$ cat config.mk
export PLATFORM = ihp-sg13g2
export DESIGN_NAME = launch_command_scheduler
export DESIGN_NICKNAME = d
export VERILOG_FILES = /design/src/rtl/launch_command_scheduler.sv
export SDC_FILE = /design/constraint.sdc
export NUM_CORES = 1
export LEC_CHECK = 0
export ABC_CLOCK_PERIOD_IN_PS = 1900
export BUFFER_PORTS_ARGS = -buffer_cell sg13g2_buf_2
export CAP_MARGIN = 20
export CORE_MARGIN = 20
export CORE_UTILIZATION = 60
export CTS_CLUSTER_DIAMETER = 60
export DETAILED_ROUTE_END_ITERATION = 6
export PLACE_DENSITY_LB_ADDON = 0.08
export REMOVE_ABC_BUFFERS = 1
export SKIP_CTS_REPAIR_TIMING = 1
export SLEW_MARGIN = 20
export SYNTH_ARGS = -nofsm -noshare
export SYNTH_HDL_FRONTEND = slang
export SYNTH_SLANG_ARGS = --single-unit
$ cat constraint.sdc
create_clock -name clock -period 1.9 [get_ports clock]
set_input_delay 0.285 -clock clock [delete_from_list [all_inputs] [get_ports clock]]
set_output_delay 0.285 -clock clock [all_outputs]
set_load 0.05 [all_outputs]
$ cat src/rtl/launch_command_scheduler.sv
// Queues parsed shot commands and releases them as a cooldown-spaced salvo.
// Build with M4G_SHOT_COUNTER_EN defined to count transfers on shots_fired.
module launch_command_scheduler #(
    parameter int DEPTH           = 8,
    parameter int CNT_W           = 4,
    parameter int COOLDOWN_CYCLES = 1000
) (
    input  logic             clock,
    input  logic             reset_n,
    input  logic             cmd_valid,
    input  logic [31:0]      cmd_velocity,
    input  logic [31:0]      cmd_angle,
    input  logic             cmd_queue,
    input  logic             cmd_fire,
    input  logic             cmd_clear,
    output logic             launch_valid,
    output logic [31:0]      launch_velocity,
    output logic [31:0]      launch_angle,
    input  logic             launch_ready,
    output logic [CNT_W-1:0] queue_count,
    output logic             salvo_active,
    output logic             cooldown_active,
    output logic             overflow,
    output logic [15:0]      shots_fired
);

    localparam int PW = $clog2(DEPTH);
    localparam int CW = $clog2(COOLDOWN_CYCLES + 1);

    typedef enum logic [1:0] {IDLE, PRESENT, COOLDOWN} state_e;

    state_e           state_q;
    logic [PW-1:0]    rd_ptr_q, wr_ptr_q;
    logic [CNT_W-1:0] count_q, count_d;
    logic [31:0]      vel_mem [DEPTH];
    logic [31:0]      ang_mem [DEPTH];
    logic [CW-1:0]    cd_q;
    logic             valid_q, salvo_q, cool_q, ovf_q;
    logic [31:0]      vel_q, ang_q;

    logic do_clear, do_push, do_fire, xfer, push_ok, fire_ok;

    assign do_clear = cmd_valid & cmd_clear;
    assign do_push  = cmd_valid & ~cmd_clear & cmd_queue;
    assign do_fire  = cmd_valid & ~cmd_clear & cmd_fire;
    // A clear in the same cycle as ready cancels the handshake.
    assign xfer     = (state_q == PRESENT) & valid_q & launch_ready & ~do_clear;
    assign push_ok  = do_push & ((count_q < CNT_W'(DEPTH)) | xfer);

    always_comb begin
        count_d = count_q + CNT_W'(push_ok) - CNT_W'(xfer);
    end

    assign fire_ok = do_fire & (count_d != '0);

    always_ff @(posedge clock) begin
        if (push_ok) begin
            vel_mem[wr_ptr_q] <= cmd_velocity;
            ang_mem[wr_ptr_q] <= cmd_angle;
        end
    end

    always_ff @(posedge clock) begin
        if (!reset_n || do_clear) begin
            rd_ptr_q <= '0;
            wr_ptr_q <= '0;
            count_q  <= '0;
            ovf_q    <= 1'b0;
        end else begin
            if (push_ok) wr_ptr_q <= wr_ptr_q + PW'(1);
            if (xfer)    rd_ptr_q <= rd_ptr_q + PW'(1);
            count_q <= count_d;
            if (do_push && !push_ok) ovf_q <= 1'b1;
        end
    end

    always_ff @(posedge clock) begin
        if (!reset_n || do_clear) begin
            state_q <= IDLE;
            valid_q <= 1'b0;
            vel_q   <= reset_n ? vel_q : '0;
            ang_q   <= reset_n ? ang_q : '0;
            salvo_q <= 1'b0;
            cool_q  <= 1'b0;
            cd_q    <= '0;
        end else begin
            if (fire_ok) salvo_q <= 1'b1;
            unique case (state_q)
                IDLE: begin
                    if (salvo_q && count_q != '0) begin
                        vel_q   <= vel_mem[rd_ptr_q];
                        ang_q   <= ang_mem[rd_ptr_q];
                        valid_q <= 1'b1;
                        state_q <= PRESENT;
                    end
                end
                PRESENT: begin
                    if (launch_ready) begin
                        valid_q <= 1'b0;
                        cool_q  <= 1'b1;
                        cd_q    <= CW'(COOLDOWN_CYCLES);
                        state_q <= COOLDOWN;
                    end
                end
                COOLDOWN: begin
                    cd_q <= cd_q - CW'(1);
                    if (cd_q == CW'(1)) begin
                        cool_q <= 1'b0;
                        if (salvo_q && count_q != '0) begin
                            vel_q   <= vel_mem[rd_ptr_q];
                            ang_q   <= ang_mem[rd_ptr_q];
                            valid_q <= 1'b1;
                            state_q <= PRESENT;
                        end else begin
                            state_q <= IDLE;
                            if (count_q == '0 && !fire_ok) salvo_q <= 1'b0;
                        end
                    end
                end
                default: state_q <= IDLE;
            endcase
        end
    end

`ifdef M4G_SHOT_COUNTER_EN
    logic [15:0] shots_q;

    always_ff @(posedge clock) begin
        if (!reset_n)  shots_q <= '0;
        else if (xfer) shots_q <= shots_q + 16'd1;
    end

    assign shots_fired = shots_q;
`else
    assign shots_fired = '0;
`endif

    assign launch_valid    = valid_q;
    assign launch_velocity = vel_q;
    assign launch_angle    = ang_q;
    assign queue_count     = count_q;
    assign salvo_active    = salvo_q;
    assign cooldown_active = cool_q;
    assign overflow        = ovf_q;

endmodule

# ---- Yosys cells after proc, flatten, opt, wreduce, memory -nomap -nowiden
# Memory sizes are Yosys's and may differ from the RTL's. A register that Yosys moved wholly into a read port is not among the register bits.
# Index checks and enable logic that the tools add are counted.
dict set report totals {
  reg_bits 90
  mem_bits_rw 512
  input_bits 71
  output_inout_bits 88
  wordCells 92
  memories 2
}
# name words width rd rd_ports_with_merged_regs wr line_no
set memory_table {}
lappend memory_table {ang_mem 8 32 1 1 1 36} ;# logic [31:0] ang_mem [DEPTH];
lappend memory_table {vel_mem 8 32 1 1 1 35} ;# logic [31:0] vel_mem [DEPTH];
dict set report op_classes {
  add_sub_neg 5
  order_cmp 1
  n_eq_ne 8
  n_mux 34
  n_bitwise 12
  n_reduce_logical 19
}
# op n
set op_table {}
lappend op_table {{two-way mux 32 bit} 7}
lappend op_table {{case mux 32 bit (2 select lines)} 2}
lappend op_table {{case mux 10 bit (2 select lines)} 1}
lappend op_table {{two-way mux 1 bit} 13}
lappend op_table {{two-way mux 3 bit} 4}
lappend op_table {{AND reduction 3 bit} 4}
lappend op_table {{== test 10 x 1 -> 1 bit, second input constant} 1}
lappend op_table {{two-way mux 10 bit} 1}
lappend op_table {{subtractor 10 x 1 -> 10 bit, second input constant} 1}
lappend op_table {{AND 1 bit} 9}
lappend op_table {{!= test 2 bit, second input constant} 4}
lappend op_table {{nonzero test 4 bit} 2}
lappend op_table {{adder 3 x 1 -> 3 bit, second input constant} 2}
lappend op_table {{two-way mux 2 bit} 3}
lappend op_table {{case mux 2 bit (3 select lines)} 1}
lappend op_table {{nonzero test 3 bit} 2}
lappend op_table {{adder 4 x 1 -> 4 bit} 1}
lappend op_table {{logical NOT 4 bit} 1}
lappend op_table {{less-than comparator 4 bit, second input constant} 1}
lappend op_table {{subtractor 4 x 1 -> 4 bit} 1}
lappend op_table {{logical AND 1 bit} 3}
lappend op_table {{logical NOT 1 bit} 3}
lappend op_table {{!= test 3 bit, second input constant} 1}
lappend op_table {{case mux 1 bit (3 select lines)} 1}
lappend op_table {{other kinds (9)} 10}

# ---- Longest topological paths before layout
# Gate-level depths: netlist of the first run.
dict set report logic_depth {
  ltp_word 16
  depth_mapped 10
  depth_no_buf 5
}

# ---- Worst setup path after synthesis of the first run
# OpenSTA, ideal clock, no wires.
dict set report synth_path {
  path_kind {reg-to-reg}
  from {register valid_q, in the netlist launch_valid}
  to {memory ang_mem[6][0]}
  setup_ns 0.118
  arrival_time_ns 1.304
  t_required_ns 1.782
  setup_slack_ns 0.479
  path_stages_with_launch 9
  path_buffers 3
  period_less_slack_ns 1.421
  cell_sequence {dfrbpq_1 > nor2b_2 > buf_4 > nand3_1 > a21oi_2 > nand3_1 > buf_8 > buf_16 > mux2_1}
}
dict set report synth_via {
  elab_chain_len 7
}
# item line_no
set synth_lines {}
lappend synth_lines {{start, declared} 38} ;# logic valid_q, salvo_q, cool_q, ovf_q;
lappend synth_lines {{start signal, assigned} 80} ;# valid_q <= 1'b0;
lappend synth_lines {{start signal, assigned} 93} ;# valid_q <= 1'b1;
lappend synth_lines {{start signal, assigned} 99} ;# valid_q <= 1'b0;
lappend synth_lines {{AND 1 bit (3 in a row)} 47} ;# assign xfer = (state_q == PRESENT) & valid_q & launch_ready & ~do_clear;
lappend synth_lines {{OR 1 bit} 48} ;# assign push_ok = do_push & ((count_q < CNT_W'(DEPTH)) | xfer);
lappend synth_lines {{AND 1 bit} 48}
lappend synth_lines {{two-way mux 1 bit} 57} ;# if (push_ok) begin
lappend synth_lines {{two-way mux 1 bit (implied by the code)} 59} ;# ang_mem[wr_ptr_q] <= cmd_angle;
lappend synth_lines {{end, declared} 36}
# No other way between the ends.

# ---- Worst setup path in the final report of the first run
dict set report layout_path {
  from {register cd_q[3]}
  to {register ang_q[2], in the netlist launch_angle[2]}
}
dict set report layout_via {
  elab_chain_len 3
}
# item line_no
set layout_lines {}
lappend layout_lines {{start, declared} 37} ;# logic [CW-1:0] cd_q;
lappend layout_lines {{start signal, assigned} 101} ;# cd_q <= CW'(COOLDOWN_CYCLES);
lappend layout_lines {{start signal, assigned} 106} ;# cd_q <= cd_q - CW'(1);
lappend layout_lines {{== test 10 x 1 -> 1 bit} 107} ;# if (cd_q == CW'(1)) begin
lappend layout_lines {{!= test 3 bit (no line)} n/a}
lappend layout_lines {{AND reduction 3 bit (no line)} n/a}
lappend layout_lines {{end signal, assigned} 82} ;# ang_q <= reset_n ? ang_q : '0;
lappend layout_lines {{end signal, assigned} 92} ;# ang_q <= ang_mem[rd_ptr_q];
lappend layout_lines {{end signal, assigned} 111} ;# ang_q <= ang_mem[rd_ptr_q];
lappend layout_lines {{end, declared} 39} ;# logic [31:0] vel_q, ang_q;
# No other way between the ends.
# A chain may end at the register's enable or synchronous reset.

==> run metrics, run 1 <==
failing checks max-fanout violations; period utilization 0.894; gpl congestion between 0.5 and 0.6; Fin. Hold Viols 0; Worst EP arrival between 1500 and 2000 ps; CP peak stage delay 310 ps; dpl ws 208 ps; area delta synth->final 18.7%; Metal3 usage 0.176; Syn Std Cell Area 51100 um^2; starting density of the core 0.611; NumNets Final 2868; Syn Area/Cell around 26 um^2; vias ~16000; RSZ-0062 raised after global routing false; post-layout min period between 1500 and 2000 ps; max-slew violation count 0; Synth Instances between 1500 and 2000; slack of the worst reg-to-reg path between 200 and 250 ps; Overall Global Routing Usage 0.104; Die ar. 110000 um^2; Rows 76; total gr overflow 0; GR Util Metal2 0.246; Fmax a little under 600 MHz; Yosys warnings 1; CTS tree done; vias in the first global route 18200; die width roughly 330 um; largest family of logic cells by synthesized area multiplexers; First-pass DRT Iterations 5; Fin Setup TNS 0 ps; placeable core area 83700 um^2; CP Data Required Time 2080 ps; r2r worst-path depth 7; share of cells above drive strength 1 0.124; critical path class reg2reg; WL final 89200 um; Worst Hold Path Cells 3; Seq/Total Area, Yosys 0.580; P per Cell Area 511 nW/um^2; Slew HR 0.845; Post-route DRC 0; R2R Path End launch_angle[2]$_SDFFCE_PP0P_; Most common cell on crit path a221oi_1; WL/cell 31.8 um; largest net degree at the start of global routing 17; antenna violation net count after detailed routing 0; Root Driver buf_16; Startpoint Class register; Post-Place Cells 2699; simple-gate portion of the synthesized area 0.0273; #FFs+latches synth about 610; busiest grt layer Metal2; Starting DRT DRC Count about 600; slew at the pin with the worst max-slew slack 389 ps; Metal4 Track Usage GR 0.00165; WHS Endpoint launch_angle[19]$_SDFFCE_PP0P_; Num CTS Buffers 96; H-tree depth 4; initial antenna violation count 0; CP max FO 8; Leak Pwr about 1900 nW; # port buffers between 100 and 150; Cell Chain, Critical Path or4_1 -> nor2_1 -> nand3_1 -> a221oi_1 -> buf_4 -> buf_1 -> a221oi_1; status finished, violations left; Hold Crit Class in2reg; Critical Path Sink Type register; ant diodes 0; post-synthesis compound-gate area fraction 0.0481; VDD IR max 0.00540 V; Post-Layout Cell Count ~2800; FILL cells around 3300; Crit-path slowest cell a221oi_1; Tap Cells 0; die height approximately 330 um; clk sinks about 610; XOR/XNOR Fraction of Synth Area 0.00256; post-synthesis mux area share 0.278; most frequent cells in the layout 605 x dfrbpq_1, 605 x tiehi, 515 x mux2_1; setup ws final 200 ps; Distinct cells, synth 38; # IOs 159; max cap viols 0; first-pass GRT wire length 136000 um; ys flop type dfrbpq_1; reg2reg start cd_q[3]$_SDFFE_PP0P_; clock-pin slew on the worst setup and hold paths about 20 ps; deepest clock path buffer count 3; HP Start reset_n; Final Skew slightly below 9 ps; DR vias/cell 5.86; Clk Latency, worst-skew pair 330 ps; CP Launch Point cd_q[3]$_SDFFE_PP0P_; hpwl dp roughly 67000 um; final count of negative-setup-slack endpoints 0; max-fanout violation count 1
## through the flow
stage,hold WS (ps),util,instance area [um^2],total power [mW]
after floorplan,297,-,52700,19.3
after detailed placement,299,0.671,56100,19.7
after global routing,97.3,0.725,60700,31.7
after CTS,108,0.725,60700,31.1
after global placement,298,0.671,56100,19.7
final,168,0.725,60700,31.0
## worst max path at each step
stage	depth (start not counted)	slack (ps)	end
2_1_floorplan	4	-3050	launch_angle[30]$_SDFFCE_PP0P_
3_3_place_gp	9	250	vel_mem[7][15]$_DFFE_PP_
3_5_place_dp	9	210	ang_mem[7][4]$_DFFE_PP_
4_1_cts	7	230	launch_angle[2]$_SDFFCE_PP0P_
5_1_grt	7	110	launch_velocity[9]$_SDFFCE_PP0P_
6_report	7	200	launch_angle[2]$_SDFFCE_PP0P_
## cells in the mapped netlist (all sizes together), types with 3 or more instances
master,count,area share
buf,240,0.056
mux2,515,0.18
o21ai,138,0.024
nor2b,4,0.00078
inv,70,0.0075
or3,3,0.00075
nand2,15,0.0023
mux4,128,0.095
nand3,13,0.0023
nor2,24,0.0034
and2,5,0.00092
a221oi,68,0.019
xor2,4,0.0011
nand2b,70,0.013
a21oi,14,0.0026
xnor2,5,0.0014
nor4,3,0.00064
nor3,6,0.0011
dfrbpq,605,0.58
a21o,6,0.0015
## state kept, by name, summed over array words and instances, names as in the netlist, named ones only
register / flops
launch_valid: 1
state_q: 2
cd_q: 10
overflow: 1
launch_velocity: 32
queue_count: 4
salvo_active: 1
vel_mem: 256
wr_ptr_q: 3
cooldown_active: 1
ang_mem: 256
rd_ptr_q: 3
launch_angle: 32
## routing by layer
metal   up-vias  wire length, um
Metal5        -               58
Metal4        8             1070
Metal3      149            41200
Metal2     7553            46900
Metal1     8748                -
## report_power, final
part           internal (mW)  total [mW]  switching [mW]
clock                   7.62        11.4            3.78
sequential              18.0        18.2           0.199
combinational          0.821        1.46           0.634
total                   26.4        31.0            4.61
## area by class of cell
type / count / area (um^2) / area share
flip-flops and latches: 605 / 29600 / 0.488
repair buffers: 370 / 3390 / 0.0559
inverters: 70 / 381 / 0.00628
clock inverters: 9 / 54.4 / 0.000897
multi-input cells: 1033 / 18200 / 0.300
clock buffers: 101 / 4520 / 0.0744
tie cells: 621 / 4510 / 0.0743
## worst max-delay path, delay by kind of cell (launching register included)
kind,cells,cell delay [ps]
buffers and inverters,2,480
AOI/OAI and AO/OA,2,440
and+or+nand+nor,3,430
DFF,1,190
## kinds of logic (layout without fill, tap and decap cells)
kind of cell,Yosys count,after routing
DFF,605,605
buffers and inverters,310,550
muxes,643,643
AOI/OAI and AO/OA,227,227
xor gates and xnor gates,9,9
other,2,621
and+or+nand+nor,154,154
(Power assumes the default switching activity.)
==> inputs of run 2 (changes only) <==
--- a/config.mk
+++ b/config.mk
@@ -5,6 +5,7 @@
 export SDC_FILE = /design/constraint.sdc
 export NUM_CORES = 1
 export LEC_CHECK = 0
+export ABC_AREA = 1
 export ABC_CLOCK_PERIOD_IN_PS = 1900
 export BUFFER_PORTS_ARGS = -buffer_cell sg13g2_buf_2
 export CAP_MARGIN = 20
==> run 2 against run 1 <==
The run still ends with max-fanout violations unresolved. Area after synthesis grew 1.1%. Flip-flop and latch count is the same. Critical path depth increased by 4. Worst hold slack better by 18 ps. Synthesized cell count is 63% higher. Die area rose by 1.0%. Routed wire length rose by 15%. Global-route usage rose by 1.4 points. Via count increased by 47%. Total power decreased by 0.72%. Sequential power is essentially flat. Largest power group unchanged. Count of clock-buffer cells in the layout rose by 2.
==> run metrics, run 2 <==
gpl congestion 0.498 (-4.8%); die height 334 um (+0.50%); Root Driver buf_16; critical path class reg2reg; H-tree depth 4 (unchanged); Metal3 usage 0.183 (+0.00678); VDD IR max 0.0162 V (+200%); largest net degree at the start of global routing 17 (unchanged); Starting DRT DRC Count 1279 (+110%); largest family of logic cells by synthesized area compound AO/OA/AOI/OAI gates; post-layout min period 1710 ps (+12.5 ps); final count of negative-setup-slack endpoints 0 (unchanged); Metal4 Track Usage GR 0.00342 (+0.00177); busiest grt layer Metal2; GR Util Metal2 0.300 (+0.0545); XOR/XNOR Fraction of Synth Area 0.000842 (-0.00171); vias in the first global route 24100 (+33%); deepest clock path buffer count 3 (unchanged); Critical Path Sink Type register; post-synthesis mux area share 0.00456 (-0.274); Metal4 wire len 4380 um (+310%); Largest regs ang_mem x256, vel_mem x256; DR vias/cell 5.76 (-1.8%); Worst path top cell family by delay buffers and inverters; Clk Latency, worst-skew pair 340 ps (about the same); Seq/Total Area, Yosys 0.573 (-0.00653); Leak Pwr 1710 nW (-9.1%); Startpoint Class register; FILL cells 3716 (+12%); clock-pin slew on the worst setup and hold paths 30 ps (about the same); Area contributors post-synth dfrbpq_1 57%, nand2_1 10%, o21ai_1 8.6%; ant diodes 0 (unchanged); RSZ-0062 raised after global routing false; Rows 76 (unchanged); CP peak stage delay 270 ps (-40 ps); P per Cell Area 490 nW/um^2 (-4.1%); # port buffers 142 (unchanged); Worst EP arrival 1910 ps (+30 ps); Fin Setup TNS 0 ps (unchanged); #FFs+latches synth 605 (unchanged); max-slew violation count 0 (unchanged); NumNets Final 4269 (+49%); starting density of the core 0.614 (+0.00296); Post-synth top cells 731 x nand2_1, 605 x dfrbpq_1, 492 x o21ai_1; simple-gate portion of the synthesized area 0.145 (+0.118); initial antenna violation count 0 (unchanged); Fin. Hold Viols 0 (unchanged); hpwl dp 77600 um (+16%); most frequent cells in the layout 731 x nand2_1, 605 x dfrbpq_1, 605 x tiehi; status finished, violations left; slew at the pin with the worst max-slew slack 385 ps (-3.84 ps); Distinct cells, synth 32 (-16%); Layout Utilization 0.746 (+0.0208); Slew HR 0.846 (+0.00153); Metal3 WL 43400 um (+5.4%); Syn Std Cell Area 51700 um^2 (+1.1%); Die ar. 111000 um^2 (+1.0%); Syn Area/Cell 16.2 um^2 (-38%); # IOs 159 (unchanged); total power draw 30.8 mW (-0.72%); ys flop type dfrbpq_1; WL final 103000 um (+15%); First-pass DRT Iterations 5 (unchanged); share of the synthesized area in the top cell type 0.573 (-0.00653); most common cell after layout, fill and taps aside nand2_1; antenna violation net count after detailed routing 0 (unchanged); total gr overflow 0 (unchanged); Tap Cells 0 (unchanged); failing checks max-fanout violations; setup ws final 188 ps (-12.5 ps); Crit-path slowest cell dfrbpq_1; placeable core area 84300 um^2 (+0.66%); Overall Global Routing Usage 0.119 (+0.0144); CP bufs+invs 4 (+2); Post-route DRC 0 (unchanged); leading area contributor after synthesis dfrbpq_1; period utilization 0.901 (+0.00656); Fmax 584 MHz (-0.73%); CP Data Required Time 2100 ps (+20 ps); share of cells above drive strength 1 0.0893 (-0.0346); hold slack 186 ps (+17.6 ps); die width 334 um (+0.50%); post-synthesis compound-gate area fraction 0.196 (+0.148); wl on Metal2 54700 um (+17%); first-pass GRT wire length 160000 um (+18%); slack of the worst reg-to-reg path 190 ps (about the same); top-count cell post-synth nand2_1; Yosys warnings 1 (unchanged); clk sinks 605 (unchanged); CP max FO 8 (unchanged); WL/cell 24.3 um (-23%); max-fanout violation count 1 (unchanged); max cap viols 0 (unchanged); Synth Instances 3187 (+63%); Final Skew 11.9 ps (+3.06 ps); Num CTS Buffers 97 (+1.0%); area delta synth->final 21.6%; vias 24200 (+47%); dpl ws 133 ps (-75.3 ps); Hold Crit Class in2reg; CTS tree done; Cell Chain, Critical Path buf_8 -> buf_1 -> buf_1 -> buf_1 -> nor2_1 -> a21oi_1 -> a22oi_1 -> nand2_1 -> nand3b_1 -> a21oi_1 -> a21oi_1
==> run 2: cell types whose count changed in the layout (fill, tap and decap cells not counted), moves of 64 or more <==
cell	delta
a21oi_1	+442
a22oi_1	+101
buf_1	+190
inv_1	+148
mux2_1	-502
mux4_1	-128
nand2_1	+718
nand2b_1	-64
nor2_1	+112
o21ai_1	+354
==> run 2: cells by family (layout without fill, tap and decap cells) <==
group	count (synthesis)	count (layout)
AOI/OAI and AO/OA	1080	1080
xor gates and xnor gates	3	3
buffers and inverters	495	900
DFF	605	605
muxes	13	13
other	2	621
and+or+nand+nor	989	989
==> run 2: final timing paths <==
path,to,cells after the start,from
worst max-delay path,launch_velocity[9]$_SDFFCE_PP0P_,11,register
worst min-delay path,state_q[0]$_SDFFE_PP0P_,3,launch_ready
worst max register to register,launch_velocity[9]$_SDFFCE_PP0P_,11,register
worst min register to register,rd_ptr_q[2]$_SDFFE_PP0P_,1,rd_ptr_q[2]$_SDFFE_PP0P_
==> run 2: worst min-delay path, cell delays in order <==
cell and delay [ps]:
buf_2 70, or2_1 80, a21oi_1 50
==> run 2: through the flow <==
step / std cells / cell area [um^2]
3_3_place_gp: 4099 / 58200
6_report: 4211 / 62800
5_1_grt: 4211 / 62800
2_1_floorplan: 3534 / 53300
4_1_cts: 4211 / 62800
3_5_place_dp: 4099 / 58200
==> run 2: layout make-up <==
class	count	area [um^2]	area share
Clock buffer	103	4540	0.0723
Clock inverter	9	63.5	0.00101
Inverter	223	1220	0.0194
Multi-Input combinational cell	2085	17900	0.285
Sequential cell	605	29600	0.472
Tie cell	621	4510	0.0717
Timing Repair Buffer	565	4960	0.0789
==> run 2: power breakdown <==
group / switching [mW] / internal, mW
clock network: 3.83 / 7.66
logic: 0.783 / 0.401
registers: 0.187 / 17.9
total: 4.80 / 26.0
==> run 2: per-layer routing <==
metal / vias up / part of all wire
Metal5: - / 0.000098
Metal4: 7 / 0.043
Metal3: 707 / 0.42
Metal2: 11000 / 0.53
Metal1: 12500 / -
==> inputs of run 3 (changes only) <==
--- a/config.mk
+++ b/config.mk
@@ -6,10 +6,10 @@
 export NUM_CORES = 1
 export LEC_CHECK = 0
 export ABC_AREA = 1
-export ABC_CLOCK_PERIOD_IN_PS = 1900
+export ABC_CLOCK_PERIOD_IN_PS = 1740
 export BUFFER_PORTS_ARGS = -buffer_cell sg13g2_buf_2
 export CAP_MARGIN = 20
-export CORE_MARGIN = 20
+export CORE_MARGIN = 24
 export CORE_UTILIZATION = 60
 export CTS_CLUSTER_DIAMETER = 60
 export DETAILED_ROUTE_END_ITERATION = 6
==> constraint.sdc (replaced) <==
create_clock -name clock -period 1.74 [get_ports clock]
set_input_delay 0.261 -clock clock [delete_from_list [all_inputs] [get_ports clock]]
set_output_delay 0.261 -clock clock [all_outputs]
set_load 0.05 [all_outputs]
==> run 3 against run 2 <==
Critical path depth is 2 higher. Largest power group unchanged. Final cell count rose by 0.95%. Clock skew up 1.9 ps. Critical path type unchanged. Die area increased by 4.9%. The flow still finishes with violations (max-fanout violations). Total power is 15% higher. Global-route usage shrank 0.24 points. Critical endpoint is now ang_mem[5][13]$_DFFE_PP_. Flip-flop and latch count unchanged. First-iteration DRC count increased by 18%. Worst setup slack got worse by 37 ps.
==> run metrics, run 3 (same netlist as run 2, synthesis figures left out) <==
status finished, violations left; failing checks max-fanout violations; Largest regs ang_mem x256, vel_mem x256; die height 342 um (+2.4%); Starting DRT DRC Count 1513 (+18%); Post-Place Cells 4115 (+0.39%); most frequent cells in the layout 731 x nand2_1, 605 x dfrbpq_1, 605 x tiehi; dpl ws 34.2 ps (-98.8 ps); total power draw 35.4 mW (+15%); gpl congestion 0.495 (-0.46%); Most common cell on crit path nand2_2; Worst EP arrival 1810 ps (-100 ps); final count of negative-setup-slack endpoints 0 (unchanged); clk sinks 605 (unchanged); most common cell after layout, fill and taps aside nand2_1; Fmax 629 MHz (+7.8%); placed inst area 58600 um^2 (+0.58%); largest net degree at the start of global routing 17 (unchanged); hold slack 171 ps (-15.0 ps); First-pass DRT Iterations 5 (unchanged); clock-pin slew on the worst setup and hold paths 20 ps (about the same); wl on Metal2 55900 um (+2.2%); Post-route DRC 0 (unchanged); initial antenna violation count 0 (unchanged); CP bufs+invs 4 (unchanged); Overall Global Routing Usage 0.116 (-0.00241); Leak Pwr 1740 nW (+1.7%); placeable core area 85400 um^2 (+1.3%); die width 342 um (+2.4%); setup ws final 151 ps (-36.7 ps); Layout Utilization 0.751 (+0.00470); vias in the first global route 24300 (+0.89%); P per Cell Area 553 nW/um^2 (+13%); Worst path top cell family by delay simple AND/OR/NAND/NOR gates; critical path class reg2reg; max-fanout violation count 1 (unchanged); Worst Hold Path Cells 3 (unchanged); share of cells above drive strength 1 0.102 (+0.0128); Crit-path slowest cell dfrbpq_1; R2R Path End ang_mem[5][13]$_DFFE_PP_; CP max FO 8 (unchanged); WHS Endpoint state_q[0]$_SDFFE_PP0P_; first-pass GRT wire length 164000 um (+2.2%); deepest clock path buffer count 3 (unchanged); Startpoint Class register; Clk Latency, worst-skew pair 350 ps (about the same); max cap viols 0 (unchanged); Critical Path Sink Type register; Tap Cells 0 (unchanged); WL/cell 24.6 um (+1.1%); Die ar. 117000 um^2 (+4.9%); Rows 77 (+1.3%); Metal4 wire len 5310 um (+21%); hpwl dp 78400 um (+1.1%); r2r worst-path depth 13 (+2); # IOs 159 (unchanged); max-slew violation count 0 (unchanged); RSZ-0062 raised after global routing false; NumNets Final 4290 (+0.49%); Post-Layout Cell Count 4251 (+0.95%); CP Data Required Time 1960 ps (-140 ps); CTS tree done; reg2reg start state_q[0]$_SDFFE_PP0P_; ant diodes 0 (unchanged); post-layout min period 1590 ps (-123 ps); Slew HR 0.883 (+0.0361); antenna violation net count after detailed routing 0 (unchanged); Cell Chain, Critical Path nand2_2 -> nor2b_2 -> nand2_2 -> nand2_1 -> nand2_2 -> inv_2 -> nand2_2 -> inv_2 -> nand2_2 -> buf_4 -> buf_1 -> nand2_1 -> o21ai_1; CP peak stage delay 230 ps (-40 ps); HP Start launch_ready; H-tree depth 4 (unchanged); final instance area 64100 um^2 (+2.0%); Fin Setup TNS 0 ps (unchanged); Hold Crit Class in2reg; WL final 105000 um (+2.1%); # port buffers 142 (unchanged); VDD IR max 0.0215 V (+33%); vias 24400 (+0.84%); total gr overflow 0 (unchanged); slew at the pin with the worst max-slew slack 294 ps (-90.6 ps); Metal3 WL 43300 um (-0.23%); period utilization 0.913 (+0.0120); Root Driver buf_16; area delta synth->final 23.9%; DR vias/cell 5.75 (-0.11%); Fin. Hold Viols 0 (unchanged); starting density of the core 0.606 (-0.00797); Num CTS Buffers 99 (+2.1%); Final Skew 13.7 ps (+1.88 ps); slack of the worst reg-to-reg path 150 ps (-40 ps)
run 3: cell count changes in the layout (fill, tap and decap cells not counted):
cell,previous run,this run
nand2b_2,0,1
inv_1,224,223
nand2b_1,5,4
buf_2,196,213
inv_2,6,10
buf_1,322,306
buf_4,29,44
buf_8,24,26
buf_16,97,117
inv_4,2,1
run 3: worst max path at each step:
| stage | from | endpoint | slack (ps) | depth (start not counted) |
|---|---|---|---|---|
| floorplan | register | launch_angle[10]$_SDFFCE_PP0P_ | -5520 | 6 |
| global placement | cmd_clear | ang_mem[5][5]$_DFFE_PP_ | 70 | 12 |
| detailed placement | cmd_clear | ang_mem[1][22]$_DFFE_PP_ | 30 | 11 |
| CTS | register | launch_velocity[29]$_SDFFCE_PP0P_ | 100 | 11 |
| global route | state_q[0]$_SDFFE_PP0P_ | vel_mem[5][6]$_DFFE_PP_ | 10 | 12 |
| finish | state_q[0]$_SDFFE_PP0P_ | ang_mem[5][13]$_DFFE_PP_ | 150 | 13 |
run 3: routing by layer:
layer | vias to the layer above | GRT usage | share of wire
Metal1 | 12600 | - | -
Metal2 | 11100 | 0.299 | 0.53
Metal3 | 782 | 0.174 | 0.41
Metal4 | 9 | 0.00432 | 0.051
Metal5 | - | 0 | 0.00071
run 3: worst min-delay path: stages:
cell and delay, ps:
buf_2 70, or2_1 80, a21oi_1 50
run 3: layout make-up:
type / count / area, um^2
timing repair buffer: 584 / 5330
inverter: 223 / 1220
tie: 621 / 4510
sequential: 605 / 29600
clock inverter: 11 / 74.4
clock buffer: 122 / 5380
multi-input combinational: 2085 / 17900
fill: 3713 / 21300
run 3: where the power goes:
part           internal (mW)  switching (mW)  total [mW]
registers               19.6           0.206        19.8
logic                  0.435           0.853        1.29
clock network           9.90            4.46        14.4
total                   29.9            5.52        35.4
